### src/rtl/uart_frame_tx.sv
// uart_frame_tx: buffers host payload bytes in a FIFO and, on send, emits
// one frame (HEAD0, HEAD1, LEN, payload[, checksum]) through the
// transceiver byte handshake.
// Optional macro: UART_FRAME_CKSUM_EN appends a sum-mod-256 checksum byte
// covering LEN and the payload.
//
// state  | meaning
// S_IDLE | waiting for send with at least one byte buffered
// S_H0   | first header byte
// S_H1   | second header byte
// S_LEN  | length byte
// S_PAY  | payload bytes, one FIFO pop per issue
// S_CKS  | checksum byte (UART_FRAME_CKSUM_EN only)
//
// Each non-idle state has two phases: issue (waiting=0, strobe once the
// transceiver is free) and wait (waiting=1, hold until uart_tx_over).
module uart_frame_tx #(
  parameter int         FIFO_DEPTH = 16,
  parameter logic [7:0] HEAD0      = 8'hEB,
  parameter logic [7:0] HEAD1      = 8'h90
) (
  input  logic                          clk,
  input  logic                          rst_n,
  input  logic [7:0]                    wr_data,
  input  logic                          wr_en,
  output logic                          wr_err,
  output logic [$clog2(FIFO_DEPTH):0]   fifo_count,
  input  logic                          send,
  output logic                          frame_busy,
  output logic                          frame_done,
  output logic [7:0]                    uart_tx_data,
  output logic                          uart_tx_data_ready,
  input  logic                          uart_tx_status,
  input  logic                          uart_tx_over
);

  localparam int AW = $clog2(FIFO_DEPTH);
  localparam int CW = AW + 1;

  typedef enum logic [2:0] {
    S_IDLE,
    S_H0,
    S_H1,
    S_LEN,
    S_PAY
`ifdef UART_FRAME_CKSUM_EN
    , S_CKS
`endif
  } state_t;

  logic [7:0]    mem [FIFO_DEPTH];
  logic [AW-1:0] wr_ptr;
  logic [AW-1:0] rd_ptr;
  logic [CW-1:0] count;
  logic          push_ok;
  logic          pop;
  logic [CW-1:0] eff_count;

  state_t        state, state_n;
  logic          waiting, waiting_n;
  logic [CW-1:0] rem_q, rem_n;
  logic [7:0]    tx_data_n;
  logic          tx_ready_n;
  logic          busy_n;
  logic          done_n;
  logic          last_over;
`ifdef UART_FRAME_CKSUM_EN
  logic [7:0]    cks_q, cks_n;
`endif

  // Pushes are refused while a frame is in flight so LEN stays consistent.
  assign push_ok    = wr_en && (count != CW'(FIFO_DEPTH)) && !frame_busy;
  assign eff_count  = count + CW'(push_ok);
  assign fifo_count = count;

  // Payload FIFO storage, pointers and occupancy.
  always_ff @(posedge clk or negedge rst_n) begin
    if (!rst_n) begin
      wr_ptr <= '0;
      rd_ptr <= '0;
      count  <= '0;
      for (int i = 0; i < FIFO_DEPTH; i++) mem[i] <= 8'h00;
    end else begin
      if (push_ok) begin
        mem[wr_ptr] <= wr_data;
        wr_ptr      <= wr_ptr + AW'(1);
      end
      if (pop) rd_ptr <= rd_ptr + AW'(1);
      if (push_ok && !pop)      count <= count + CW'(1);
      else if (pop && !push_ok) count <= count - CW'(1);
    end
  end

  // Dropped-push indication, one cycle after the attempt.
  always_ff @(posedge clk or negedge rst_n) begin
    if (!rst_n) wr_err <= 1'b0;
    else        wr_err <= wr_en && !push_ok;
  end

  // Frame sequencing, then issue of the byte belonging to the next state.
  // Issuing from the next state lets a strobe follow send or uart_tx_over
  // by one cycle.
  always_comb begin
    state_n    = state;
    waiting_n  = waiting;
    rem_n      = rem_q;
    tx_data_n  = uart_tx_data;
    tx_ready_n = 1'b0;
    busy_n     = frame_busy;
    done_n     = 1'b0;
    pop        = 1'b0;
    last_over  = 1'b0;
`ifdef UART_FRAME_CKSUM_EN
    cks_n      = cks_q;
`endif

    case (state)
      S_IDLE: begin
        if (send && (eff_count != '0)) begin
          state_n   = S_H0;
          waiting_n = 1'b0;
          rem_n     = eff_count;
          busy_n    = 1'b1;
`ifdef UART_FRAME_CKSUM_EN
          cks_n     = 8'h00;
`endif
        end
      end
      default: begin
        if (waiting && uart_tx_over) begin
          waiting_n = 1'b0;
          case (state)
            S_H0:  state_n = S_H1;
            S_H1:  state_n = S_LEN;
            S_LEN: state_n = S_PAY;
            S_PAY: begin
              if (rem_q == '0) begin
`ifdef UART_FRAME_CKSUM_EN
                state_n = S_CKS;
`else
                last_over = 1'b1;
`endif
              end
            end
`ifdef UART_FRAME_CKSUM_EN
            S_CKS: last_over = 1'b1;
`endif
            default: state_n = S_IDLE;
          endcase
        end
      end
    endcase

    if (last_over) begin
      state_n = S_IDLE;
      busy_n  = 1'b0;
      done_n  = 1'b1;
    end

    // The registered-strobe check keeps the strobe from ever lasting two cycles.
    if ((state_n != S_IDLE) && !waiting_n && !uart_tx_status && !uart_tx_data_ready) begin
      tx_ready_n = 1'b1;
      waiting_n  = 1'b1;
      case (state_n)
        S_H0: tx_data_n = HEAD0;
        S_H1: tx_data_n = HEAD1;
        S_LEN: begin
          tx_data_n = 8'(rem_n);
`ifdef UART_FRAME_CKSUM_EN
          cks_n     = cks_n + 8'(rem_n);
`endif
        end
        S_PAY: begin
          tx_data_n = mem[rd_ptr];
          pop       = 1'b1;
          rem_n     = rem_n - CW'(1);
`ifdef UART_FRAME_CKSUM_EN
          cks_n     = cks_n + mem[rd_ptr];
`endif
        end
`ifdef UART_FRAME_CKSUM_EN
        S_CKS: tx_data_n = cks_n;
`endif
        default: tx_data_n = uart_tx_data;
      endcase
    end
  end

  // FSM state and registered outputs.
  always_ff @(posedge clk or negedge rst_n) begin
    if (!rst_n) begin
      state              <= S_IDLE;
      waiting            <= 1'b0;
      rem_q              <= '0;
      uart_tx_data       <= 8'h00;
      uart_tx_data_ready <= 1'b0;
      frame_busy         <= 1'b0;
      frame_done         <= 1'b0;
`ifdef UART_FRAME_CKSUM_EN
      cks_q              <= 8'h00;
`endif
    end else begin
      state              <= state_n;
      waiting            <= waiting_n;
      rem_q              <= rem_n;
      uart_tx_data       <= tx_data_n;
      uart_tx_data_ready <= tx_ready_n;
      frame_busy         <= busy_n;
      frame_done         <= done_n;
`ifdef UART_FRAME_CKSUM_EN
      cks_q              <= cks_n;
`endif
    end
  end

endmodule

### config.mk
export PLATFORM = ihp-sg13g2
export DESIGN_NAME = uart_frame_tx
export DESIGN_NICKNAME = d
export VERILOG_FILES = /design/src/rtl/uart_frame_tx.sv
export SDC_FILE = /design/constraint.sdc
export NUM_CORES = 1
export LEC_CHECK = 0
export BUFFER_PORTS_ARGS = -buffer_cell sg13g2_buf_2
export CAP_MARGIN = 40
export CORE_ASPECT_RATIO = 0.7
export CORE_MARGIN = 17
export CORE_UTILIZATION = 57
export DETAILED_ROUTE_END_ITERATION = 7
export PLACE_DENSITY = 0.73
export SYNTH_ARGS = -nofsm -noshare
export SYNTH_HDL_FRONTEND = slang
export SYNTH_SLANG_ARGS = --single-unit
### constraint.sdc
create_clock -name clk -period 1.9 [get_ports clk]
set_input_delay 0.095 -clock clk [delete_from_list [all_inputs] [get_ports clk]]
set_output_delay 0.095 -clock clk [all_outputs]
set_load 0.03 [all_outputs]
Yosys cells after proc, flatten, opt, wreduce, memory -nomap -nowiden
Index checks and enable logic that the tools add are counted.
Widths: inputs -> output; s select.
{"block": "word_totals", "reg_bits": 162, "out_inout_bits": 17, "wordCells": 107}
{"block": "op_classes", "n_reduce_logical": 27, "bitwise": 2, "mux": 33, "n_eq_ne": 9, "add_sub_neg": 6, "magnitude_cmp": 3}
{"cell": "$bwmux 128", "count": 1}
{"cell": "$bmux 8 s4", "count": 1}
{"cell": "$demux 8 s4", "count": 1}
{"cell": "$pmux 8 s4", "count": 1}
{"cell": "$mux 5", "count": 6}
{"cell": "$mux 8", "count": 3}
{"cell": "$mux 1", "count": 15}
{"cell": "$eq 3x2->1 const B", "count": 4}
{"cell": "$mux 3", "count": 4}
{"cell": "$pmux 3 s4", "count": 1}
{"cell": "$logic_and 1x1->1", "count": 11}
{"cell": "$ge 5x5->1 const B", "count": 2}
{"cell": "$not 4->5", "count": 2}
{"cell": "$sub 5x1->5 const B", "count": 2}
{"cell": "$add 4x1->4 const B", "count": 2}
{"cell": "$eq 3x1->1 const B", "count": 2}
{"cell": "$eq 3x3->1 const B", "count": 2}
{"cell": "$logic_not 1->1", "count": 6}
{"cell": "$reduce_bool 2->1", "count": 3}
{"cell": "$add 5x1->5", "count": 1}
{"cell": "$add 5x1->5 const B", "count": 1}
{"cell": "$logic_not 5->1", "count": 1}
{"cell": "$lt 5x1->1 const B", "count": 1}
{"cell": "$ne 5x5->1 const B", "count": 1}
{"cell": "5 further kinds", "count": 6}

Depth between registers and ports, before layout
Gate-level depths: netlist (run 1).
{"block": "logic_depth", "ltp_word": 17, "mapped_depth": 11, "ltp_nobuf": 6}

Worst setup path before layout (run 1)
Ideal clock, no wire load.
{"block": "synth_timing", "path_kind": "register to register", "startpoint": "register count[1] (netlist: fifo_count[1])", "endpoint": "register uart_tx_data[7]", "setup_ns": 0.122, "stages_incl_launch_ff": 10, "arrival_time_ns": 1.315, "synth_period_minus_slack_ns": 1.438, "path_buffers": 4, "slack_ns": 0.462, "cell_sequence": "dfrbpq_1 buf_16 nand3_1 or3_1 and3_1 buf_8 o21ai_1 buf_4 buf_8 mux2_1"}
{"block": "synth_between", "elab_chain_cells": 14, "word_cells_on_any_way": 23}
{"item": "from (decl)", "line": "54", "text": "logic [CW-1:0] count;"}
{"item": "from (signal assigned)", "line": "89", "text": "if (push_ok && !pop) count <= count + CW'(1);"}
{"item": "from (signal assigned)", "line": "90", "text": "else if (pop && !push_ok) count <= count - CW'(1);"}
{"item": "$ne 5x5->1", "line": "72", "text": "assign push_ok = wr_en && (count != CW'(FIFO_DEPTH)) && !frame_busy;"}
{"item": "$logic_and 1x1->1 (2 in a row)", "line": "72"}
{"item": "$add 5x1->5 *", "line": "73", "text": "assign eff_count = count + CW'(push_ok);"}
{"item": "$reduce_bool 5->1 *", "line": "119", "text": "if (send && (eff_count != '0)) begin"}
{"item": "$logic_and 1x1->1 *", "line": "119"}
{"item": "$mux 3", "line": "119"}
{"item": "$mux 3", "line": "117", "text": "case (state)"}
{"item": "$mux 3", "line": "154", "text": "if (last_over) begin"}
{"item": "$reduce_bool 3->1", "line": "161", "text": "if ((state_n != S_IDLE) && !waiting_n && !uart_tx_status && !uart_tx_data_ready) begin"}
{"item": "$logic_and 1x1->1 (3 in a row)", "line": "161"}
{"item": "$reduce_and 2->1 (no source line)"}
{"item": "to (signal assigned)", "line": "206", "text": "uart_tx_data <= tx_data_n;"}
{"item": "to (decl)", "line": "31", "text": "output logic [7:0] uart_tx_data,"}
Mark *: on every way between the ends. The rest lies on a longest branch, timed or not.
A chain may end at the register's enable or synchronous reset.

Worst setup path after layout (run 1)
{"block": "layout_timing", "startpoint": "register count[2] (netlist: fifo_count[2])", "endpoint": "register mem[106] in the netlist's numbering"}
{"block": "layout_between", "elab_chain_cells": 3}
{"item": "$ne 5x5->1", "line": "72"}
{"item": "$logic_and 1x1->1 (2 in a row)", "line": "72"}
{"item": "to (signal, indexed assignment)", "line": "85", "text": "mem[wr_ptr] <= wr_data;"}
{"item": "to (decl)", "line": "51", "text": "logic [7:0] mem [FIFO_DEPTH];"}
Every way passes these cells.

==> metrics.csv, run 1 <==
metric;value;unit
status;finished with violations;
violations;fanout limit;
rsz0062_at_grt;no;
grt_util_metal4;0.189;%
synth_area_leaders;dfrbpq_1 (55%), mux2_1 (17%), mux4_1 (9.3%), buf_2 (1.6%), nand2_1 (1.5%);
critical_path_class;reg -> reg;
grt_pass1_vias;5557;
cp-start-kind;flip-flop;
cellPowerDensity;671;mW/mm^2
cts.sinks;162;
drc;0;
drt-metal2-wl;12600;um
grt_antenna_before_repair;0;
cp_common_cell;nand2_1;
hold_violations;0;
metal4WireLength;574;um
initial_core_util;59.2;%
hold_slack;103;ps
fill_cells;1038;
max_stage_delay;320;ps
die_area;0.0374;sq mm
synth_common_cells;dfrbpq_1 (162), mux2_1 (139), mux4_1 (35), nand2_1 (29), buf_1 (28);
critPathLaunch;fifo_count[2];
antenna_cells;0;
viasPerCell;7.11;
avgSynthCellArea;24.3;sq um
wl;26300;um
io_buffers;30;
ff_latch_area;0.00794;sq mm
die_w;224;um
setup_viol;0;
drt_iter0_drc;248;
r2r_start;fifo_count[2];
end_kind;flip-flop;
crit_family;simple AND/OR/NAND/NOR gates;
drv_fanout;1;
clk_path_buf_depth;3;
core;0.0244;sq mm
post-place-ws;247;ps
final.setup.worst_slack;225;ps
gr-total-overflow;0;
wl_per_cell;36.8;um
max_freq;597;MHz
cp_data_arrival_time;1920;ps
busiest_layer;Metal2;
multi_input_area;0.00573;sq mm
period_needed;1680;ps
synth_top_area_share;55.0;%
clkTransAtPathRegs;30;ps
post_dp_cell_area;0.0147;sq mm
dp_hpwl;19000;um
crit_chain;nor4_2 > a21oi_1 > nand2_1 > nor2_1 > nand2_1 > buf_1 > mux2_1;
area_delta_synth_final;13.6;%
utilization;67.2;%
worstPathRequired;2150;ps
vias;5074;
power.leakage;629;nW
path_buf_inv;1;
metal3_length;13100;um
fin_tns_setup;0;ps
first_pass_iters;4;
gr-usage-metal3;16.7;%
min_from;wr_data[1];
grt_pass1_wl;40300;um
die_y;167;um
synth_flop_cell;dfrbpq_1;
gp_congestion;0.496;
grt_usage;9.36;%
post-cts-setup-buffers;0;
grt_use_metal2;21.1;%
grt_max_degree;17;
cts_root_buf;buf_8;
final_layout_size_suffix_gt1_share;14.6;%
drv_slew;0;
fin_crit_sh;88.2;%
slowest_stage;buf_1;
ant_nets;0;
synth_most_common_cell;dfrbpq_1;
synthCells;594;
maxSlewHeadroom;82.7;%
yosys.area.top_type;dfrbpq_1;
cts.htree.levels;5;
peakVddDrop;5.06;mV
insertion_delay;370;ps
cts_tree;built;
ys_seq_elements;162;
tightest_slew;433;ps
fin_skew;8.09;ps
synth_warnings;1;
hp-class;in -> reg;
cts_inserted_buffers;49;
design_area;0.0164;sq mm
ys_seq_area_share;55.0;%
nWellTaps;0;
crit_fanout;8;
netlist_area;0.0144;sq mm
nets;728;
std_cell_rows;34;
maxCapViolCount;0;
io_pins;31;
syn-num-nets;608;
ys_types;38;
path summary, 6_finish.rpt:
check,to,slack [ps],cells past startpoint
max in group asynchronous,mem[64],850,5
hold reg to reg,uart_tx_data[2],290,2
setup / recovery,mem[106],220,7
hold / removal,mem[73],100,3
setup reg to reg,mem[106],220,7
min in group asynchronous,wr_ptr[1],360,2
power by group:
| part | internal (mW) | switching [mW] |
|---|---|---|
| registers | 4.98 | 0.204 |
| clock network | 2.50 | 1.15 |
| logic | 1.16 | 0.990 |
cell usage in the layout, fill, tap and decap left out, types with 3 or more instances in the layout:
cell / count
xor2_1: 8
nand2b_1: 7
a221oi_1: 5
nor2b_1: 11
a22oi_1: 4
xnor2_1: 11
dlygate4sd3_1: 10
and2_1: 3
mux2_1: 139
o21ai_1: 21
a21o_1: 4
buf_4: 3
inv_1: 13
a21oi_1: 19
nand3_1: 10
dfrbpq_1: 162
or2_1: 3
buf_8: 33
mux4_1: 35
nand2_1: 29
nor2_1: 20
buf_1: 80
nor3_2: 3
buf_16: 16
nor3_1: 5
mux2_2: 3
buf_2: 39
registers in the layout (all words and copies together), names as in the netlist, 3 cells and up:
register	count
mem	128
uart_tx_data	8
fifo_count	5
rem_q	5
rd_ptr	4
wr_ptr	4
state	3
layer usage:
layer   vias up  share of wire [%]
Metal5        -              0.027
Metal4        2                2.2
Metal3      103                 50
Metal2     2441                 48
Metal1     2528                  -
timing repair:
action / 4_1_cts / 5_1_grt
hold endpoints to repair: 22 / 0
hold buffers: 10 / 0
resized for setup: 0 / 0
setup endpoints to repair: 0 / 0
stage by stage:
step           total power [mW]  std cells
2_1_floorplan              7.03        594
3_3_place_gp               7.32        653
3_5_place_dp               7.35        653
4_1_cts                    11.0        714
5_1_grt                    11.3        714
6_report                   11.0        714
kinds of logic (layout without fill, tap and decap cells):
group / count (synthesis) / count (layout) / share of synthesized area (%)
multiplexers: 177 / 177 / 27.2
flip-flops: 162 / 162 / 55.0
AND/OR/NAND/NOR: 108 / 108 / 6.90
buffers and inverters: 74 / 194 / 5.21
AO/OA/AOI/OAI: 54 / 54 / 3.77
XOR/XNOR: 19 / 19 / 1.91
worst register-to-register path: stages (launching register included):
cell and delay (ps):
dfrbpq_1 240, nor4_2 220, a21oi_1 260, nand2_1 120, nor2_1 90, nand2_1 50, buf_1 320, mux2_1 240
final cells by class:
class,instances,share of cell area (%)
Sequential cell,162,48.4
Multi-Input combinational cell,358,35.0
Clock buffer,49,9.18
Timing Repair Buffer,132,6.97
Inverter,11,0.365
Clock inverter,2,0.0665
Power figures use the tool's default switching activity.
==> inputs of run 2 (changes only) <==
--- a/config.mk
+++ b/config.mk
@@ -10,6 +10,7 @@
 export CORE_ASPECT_RATIO = 0.7
 export CORE_MARGIN = 17
 export CORE_UTILIZATION = 57
+export CTS_BUF_LIST = sg13g2_buf_4
 export DETAILED_ROUTE_END_ITERATION = 7
 export PLACE_DENSITY = 0.73
 export SYNTH_ARGS = -nofsm -noshare
==> constraint.sdc (replaced) <==
create_clock -name clk -period 2.1 [get_ports clk]
set_input_delay 0.105 -clock clk [delete_from_list [all_inputs] [get_ports clk]]
set_output_delay 0.105 -clock clk [all_outputs]
set_load 0.03 [all_outputs]
==> run 2 against run 1 <==
The flow still finishes with violations (fanout limit). Combinational power decreased by 9%. Routed wire length down 0.86%. Core utilization down 3.7 points. Global-route usage up 0.090 points. Clock power is 55% lower. Register-to-register slack improved by 50 ps. Non-clock buffer count down 14. Sequential share of layout area up 2.9 points. Sequential power down 9.4%. Final cell count decreased by 2.0%. Design area fell by 5.6%. Flip-flop and latch count unchanged. Largest power group unchanged.
==> metrics.csv, run 2 (synthesized netlist as in run 1, its figures left out) <==
metric;value;unit
post_dp_cell_area;0.0146;sq mm
vias;4930;
grt_max_degree;17;
max_stage_delay;360;ps
rsz0062_at_grt;no;
die_y;167;um
path_buf_inv;2;
crit_chain;buf_1 > nand3_1 > or3_1 > and3_1 > o21ai_1 > buf_2 > a221oi_1 > a22oi_1;
wl;26000;um
dp_hpwl;19000;um
top_register;mem;
antenna_cells;0;
setup_viol;0;
design_area;0.0155;sq mm
power.leakage;656;nW
grt_pass1_vias;5549;
final_cell_mix;dfrbpq_1 (162), mux2_1 (139), buf_1 (68);
cts_inserted_buffers;49;
viasPerCell;7.04;
cp-start-kind;flip-flop;
final_common_cell;dfrbpq_1;
drt_iter0_drc;199;
die_area;0.0374;sq mm
cts.sinks;162;
reg_top3;mem: 128 flops, uart_tx_data: 8 flops;
fin_tns_setup;0;ps
grt_usage;9.45;%
metal4WireLength;221;um
drt-metal2-wl;12100;um
std_cell_rows;34;
cts.htree.levels;5;
largest_reg_flops;128;
die_w;224;um
crit_fanout;8;
fin_skew;17.3;ps
gp_congestion;0.471;
cellPowerDensity;535;mW/mm^2
final_layout_size_suffix_gt1_share;14.9;%
nWellTaps;0;
tightest_slew;515;ps
metal3_length;13700;um
worstPathRequired;2360;ps
max_freq;547;MHz
cp_data_arrival_time;2080;ps
drv_fanout;1;
fin_crit_sh;87.0;%
first_pass_iters;4;
ant_nets;0;
maxCapViolCount;0;
clkTransAtPathRegs;40;ps
io_buffers;30;
drv_slew;0;
grt_antenna_before_repair;0;
critical_path_class;reg -> reg;
totalPowerFinal;8.28;mW
drc;0;
cts_root_buf;buf_4;
maxSlewHeadroom;79.5;%
crit_family;simple AND/OR/NAND/NOR gates;
nets;714;
cts_tree;built;
initial_core_util;59.2;%
grt_pass1_wl;40700;um
finalNonFillerCells;700;
dp_cells;641;
io_pins;31;
peakVddDrop;5.12;mV
clk_path_buf_depth;3;
period_needed;1830;ps
end_kind;flip-flop;
hold_violations;0;
slowest_stage;o21ai_1;
hp-class;in -> async;
violations;fanout limit;
area_delta_synth_final;7.30;%
wl_per_cell;37.2;um
gr-total-overflow;0;
insertion_delay;390;ps
status;finished with violations;
core;0.0244;sq mm
## run 2: power breakdown
group	internal [mW]	switching (mW)
clock network	0.855	0.767
logic	1.05	0.907
registers	4.49	0.203
total	6.40	1.88
## run 2: timing repair
action	in CTS	in global routing
hold endpoints to repair	16	0
setup endpoints to repair	0	0
resized for setup	0	0
setup buffers	0	0
hold buffers	8	0
## run 2: path summary, 6_finish.rpt
check | from | to | slack (ps) | cells past startpoint
min reg2reg | uart_tx_data[4] | uart_tx_data[4] | 300 | 2
min | rst_n | mem[18] | 80 | 2
max reg2reg | fifo_count[1] | uart_tx_data[1] | 270 | 8
min in group clk | wr_data[1] | mem[25] | 90 | 3
max | fifo_count[1] | uart_tx_data[1] | 270 | 8
max in group asynchronous | rst_n | mem[81] | 1370 | 4
## run 2: through the flow
stage / hold WS, ps / worst slack (ps) / utilization (%)
2_1_floorplan: 195 / 662 / -
3_3_place_gp: 281 / 386 / 60.0
3_5_place_dp: 288 / 293 / 60.0
4_1_cts: 67.4 / 274 / 63.5
5_1_grt: 50.8 / 122 / 63.5
6_report: 84.1 / 273 / 63.5
## run 2: layer usage
layer   GRT usage, %  part of all wire [%]
Metal2          20.4                    46
Metal5             0                     0
Metal4             0                  0.85
Metal3          17.6                    53
## run 2: final cells by class
type	count	area, sq um
fill	1102	8900
sequential	162	7940
timing repair buffer	118	1020
multi-input combinational	358	5730
clock inverter	2	10.9
inverter	11	59.9
clock buffer	49	711
==> inputs of run 3 (changes only) <==
--- a/config.mk
+++ b/config.mk
@@ -8,11 +8,12 @@
 export BUFFER_PORTS_ARGS = -buffer_cell sg13g2_buf_2
 export CAP_MARGIN = 40
 export CORE_ASPECT_RATIO = 0.7
-export CORE_MARGIN = 17
+export CORE_MARGIN = 18
 export CORE_UTILIZATION = 57
 export CTS_BUF_LIST = sg13g2_buf_4
 export DETAILED_ROUTE_END_ITERATION = 7
 export PLACE_DENSITY = 0.73
+export REMOVE_ABC_BUFFERS = 1
 export SYNTH_ARGS = -nofsm -noshare
 export SYNTH_HDL_FRONTEND = slang
 export SYNTH_SLANG_ARGS = --single-unit
==> run 3 against run 2 <==
The flow still finishes with violations (fanout limit). Sequential power about the same. Worst setup slack gained 150 ps. Critical endpoint unchanged. Total power down 0.79%. Count of clock-buffer cells in the layout unchanged. Register-to-register slack improved by 150 ps. Flip-flop and latch count did not move. Largest power group unchanged. Non-clock buffer count rose by 1. Routed wire length is 5.7% lower. Die area rose by 2.1%. Largest cell class unchanged. Core utilization grew 0.12 points.
==> metrics.csv, run 3 (synthesized netlist as in run 1, its figures left out) <==
metric;value;unit
cts_inserted_buffers;49;
post-cts-setup-buffers;0;
cts_root_buf;buf_4;
wl_per_cell;35.0;um
clkTransAtPathRegs;40;ps
first_pass_iters;4;
io_buffers;30;
power_frac_comb;23.1;%
p_clk_share;19.6;%
fin_skew;14.2;ps
path_buf_inv;3;
tightest_slew;536;ps
drv_slew;0;
largest_reg_flops;128;
violations;fanout limit;
maxSlewHeadroom;78.6;%
cts.htree.levels;5;
wl;24500;um
hp-class;in -> reg;
end_kind;flip-flop;
setup_viol;0;
cts.sinks;162;
maxCapViolCount;0;
grt_pass1_vias;5406;
drv_fanout;1;
cp_common_cell;buf_1;
drc;0;
cellPowerDensity;530;mW/mm^2
seq_power_share;57.3;%
final_layout_size_suffix_gt1_share;14.6;%
min_from;wr_data[7];
die_area;0.0382;sq mm
std_cell_rows;34;
final_cell_mix;dfrbpq_1 (162), mux2_1 (139), buf_1 (68);
power.leakage;653;nW
worstPathRequired;2350;ps
viasPerCell;6.98;
ant_nets;0;
critPathLaunch;fifo_count[0];
die_y;169;um
slowest_stage;dfrbpq_1;
top_register;mem;
crit_chain;buf_1 > nand3_1 > or3_1 > and3_1 > buf_1 > o21ai_1 > buf_1 > a221oi_1 > a22oi_1;
grt_usage;8.78;%
insertion_delay;390;ps
io_pins;31;
final_common_cell;dfrbpq_1;
dp_hpwl;17800;um
rsz0062_at_grt;no;
grt_antenna_before_repair;0;
internal_power;6.40;mW
p_sw_share;22.0;%
die_w;226;um
grt_max_degree;17;
clk_path_buf_depth;3;
cp_data_arrival_time;1930;ps
period_needed;1680;ps
grt_pass1_wl;38600;um
post_cts_resized;0;
status;finished with violations;
core;0.0244;sq mm
power.net_switching;1.81;mW
nets;715;
nWellTaps;0;
vias;4894;
critical_path_class;reg -> reg;
multi_input_area;0.00573;sq mm
peakVddDrop;5.56;mV
max_freq;597;MHz
reg_top3;mem: 128 flops, uart_tx_data: 8 flops;
fill_cells;1104;
initial_core_util;59.2;%
max_stage_delay;220;ps
ff_latch_area;0.00794;sq mm
area_delta_synth_final;7.50;%
antenna_cells;0;
cp-start-kind;flip-flop;
fin_crit_sh;79.8;%
hold_violations;0;
totalPowerFinal;8.21;mW
fin_tns_setup;0;ps
gr-total-overflow;0;
hold_buffers;11;
r2r_start;fifo_count[0];
cts_tree;built;
crit_family;buffers and inverters;
drt_iter0_drc;232;
crit_fanout;8;
gp_congestion;0.458;
[run 3: changes by cell type in the layout (fill, tap and decap cells not counted), sizes merged]
cell         change
buf              -2
dlygate4sd3      +3
[run 3: through the flow]
stage / setup slack (ps) / utilization, % / hold WS, ps / std cells / cell area [sq um]
global route: 282 / 63.6 / 69.4 / 701 / 15500
global placement: 532 / 59.9 / 287 / 639 / 14600
floorplan: 220 / - / 195 / 531 / 13700
detailed placement: 480 / 59.9 / 289 / 639 / 14600
finish: 424 / 63.6 / 87.3 / 701 / 15500
CTS: 463 / 63.6 / 78.3 / 701 / 15500
[run 3: worst paths after layout]
check                      slack (ps)  cells after the start               to
max                               420                      9  uart_tx_data[1]
min                                90                      3          mem[39]
max reg2reg                       420                      9  uart_tx_data[1]
min reg2reg                       300                      2  uart_tx_data[6]
max in group asynchronous        1040                      5          mem[51]
min in group asynchronous         320                      2         mem[106]
[run 3: power by group through the flow]
stage	clock (mW)	sequential (mW)	combinational, mW
floorplan	0	4.95	1.21
global placement	0	4.74	1.86
detailed placement	0	4.75	1.88
CTS	1.61	4.70	1.89
global route	1.76	4.72	2.02
finish	1.61	4.70	1.90
[run 3: layout make-up]
type	instances	share of cell area, %
multi-input combinational	358	37.0
inverter	11	0.386
clock buffer	49	4.59
sequential	162	51.2
clock inverter	2	0.0702
timing repair buffer	119	6.78
[run 3: worst min-delay path, cell delays in order]
cell	delay (ps)
buf_2	60
buf_1	130
mux2_1	130
[run 3: metal layers]
metal / vias to the layer above / share of wire (%) / routed length, um / global-route usage [%]
Metal4: 2 / 1.2 / 303 / 0
Metal5: - / 0.13 / 32 / 0
Metal2: 2337 / 48 / 11800 / 19.7
Metal3: 58 / 51 / 12400 / 15.8
Metal1: 2497 / - / - / -
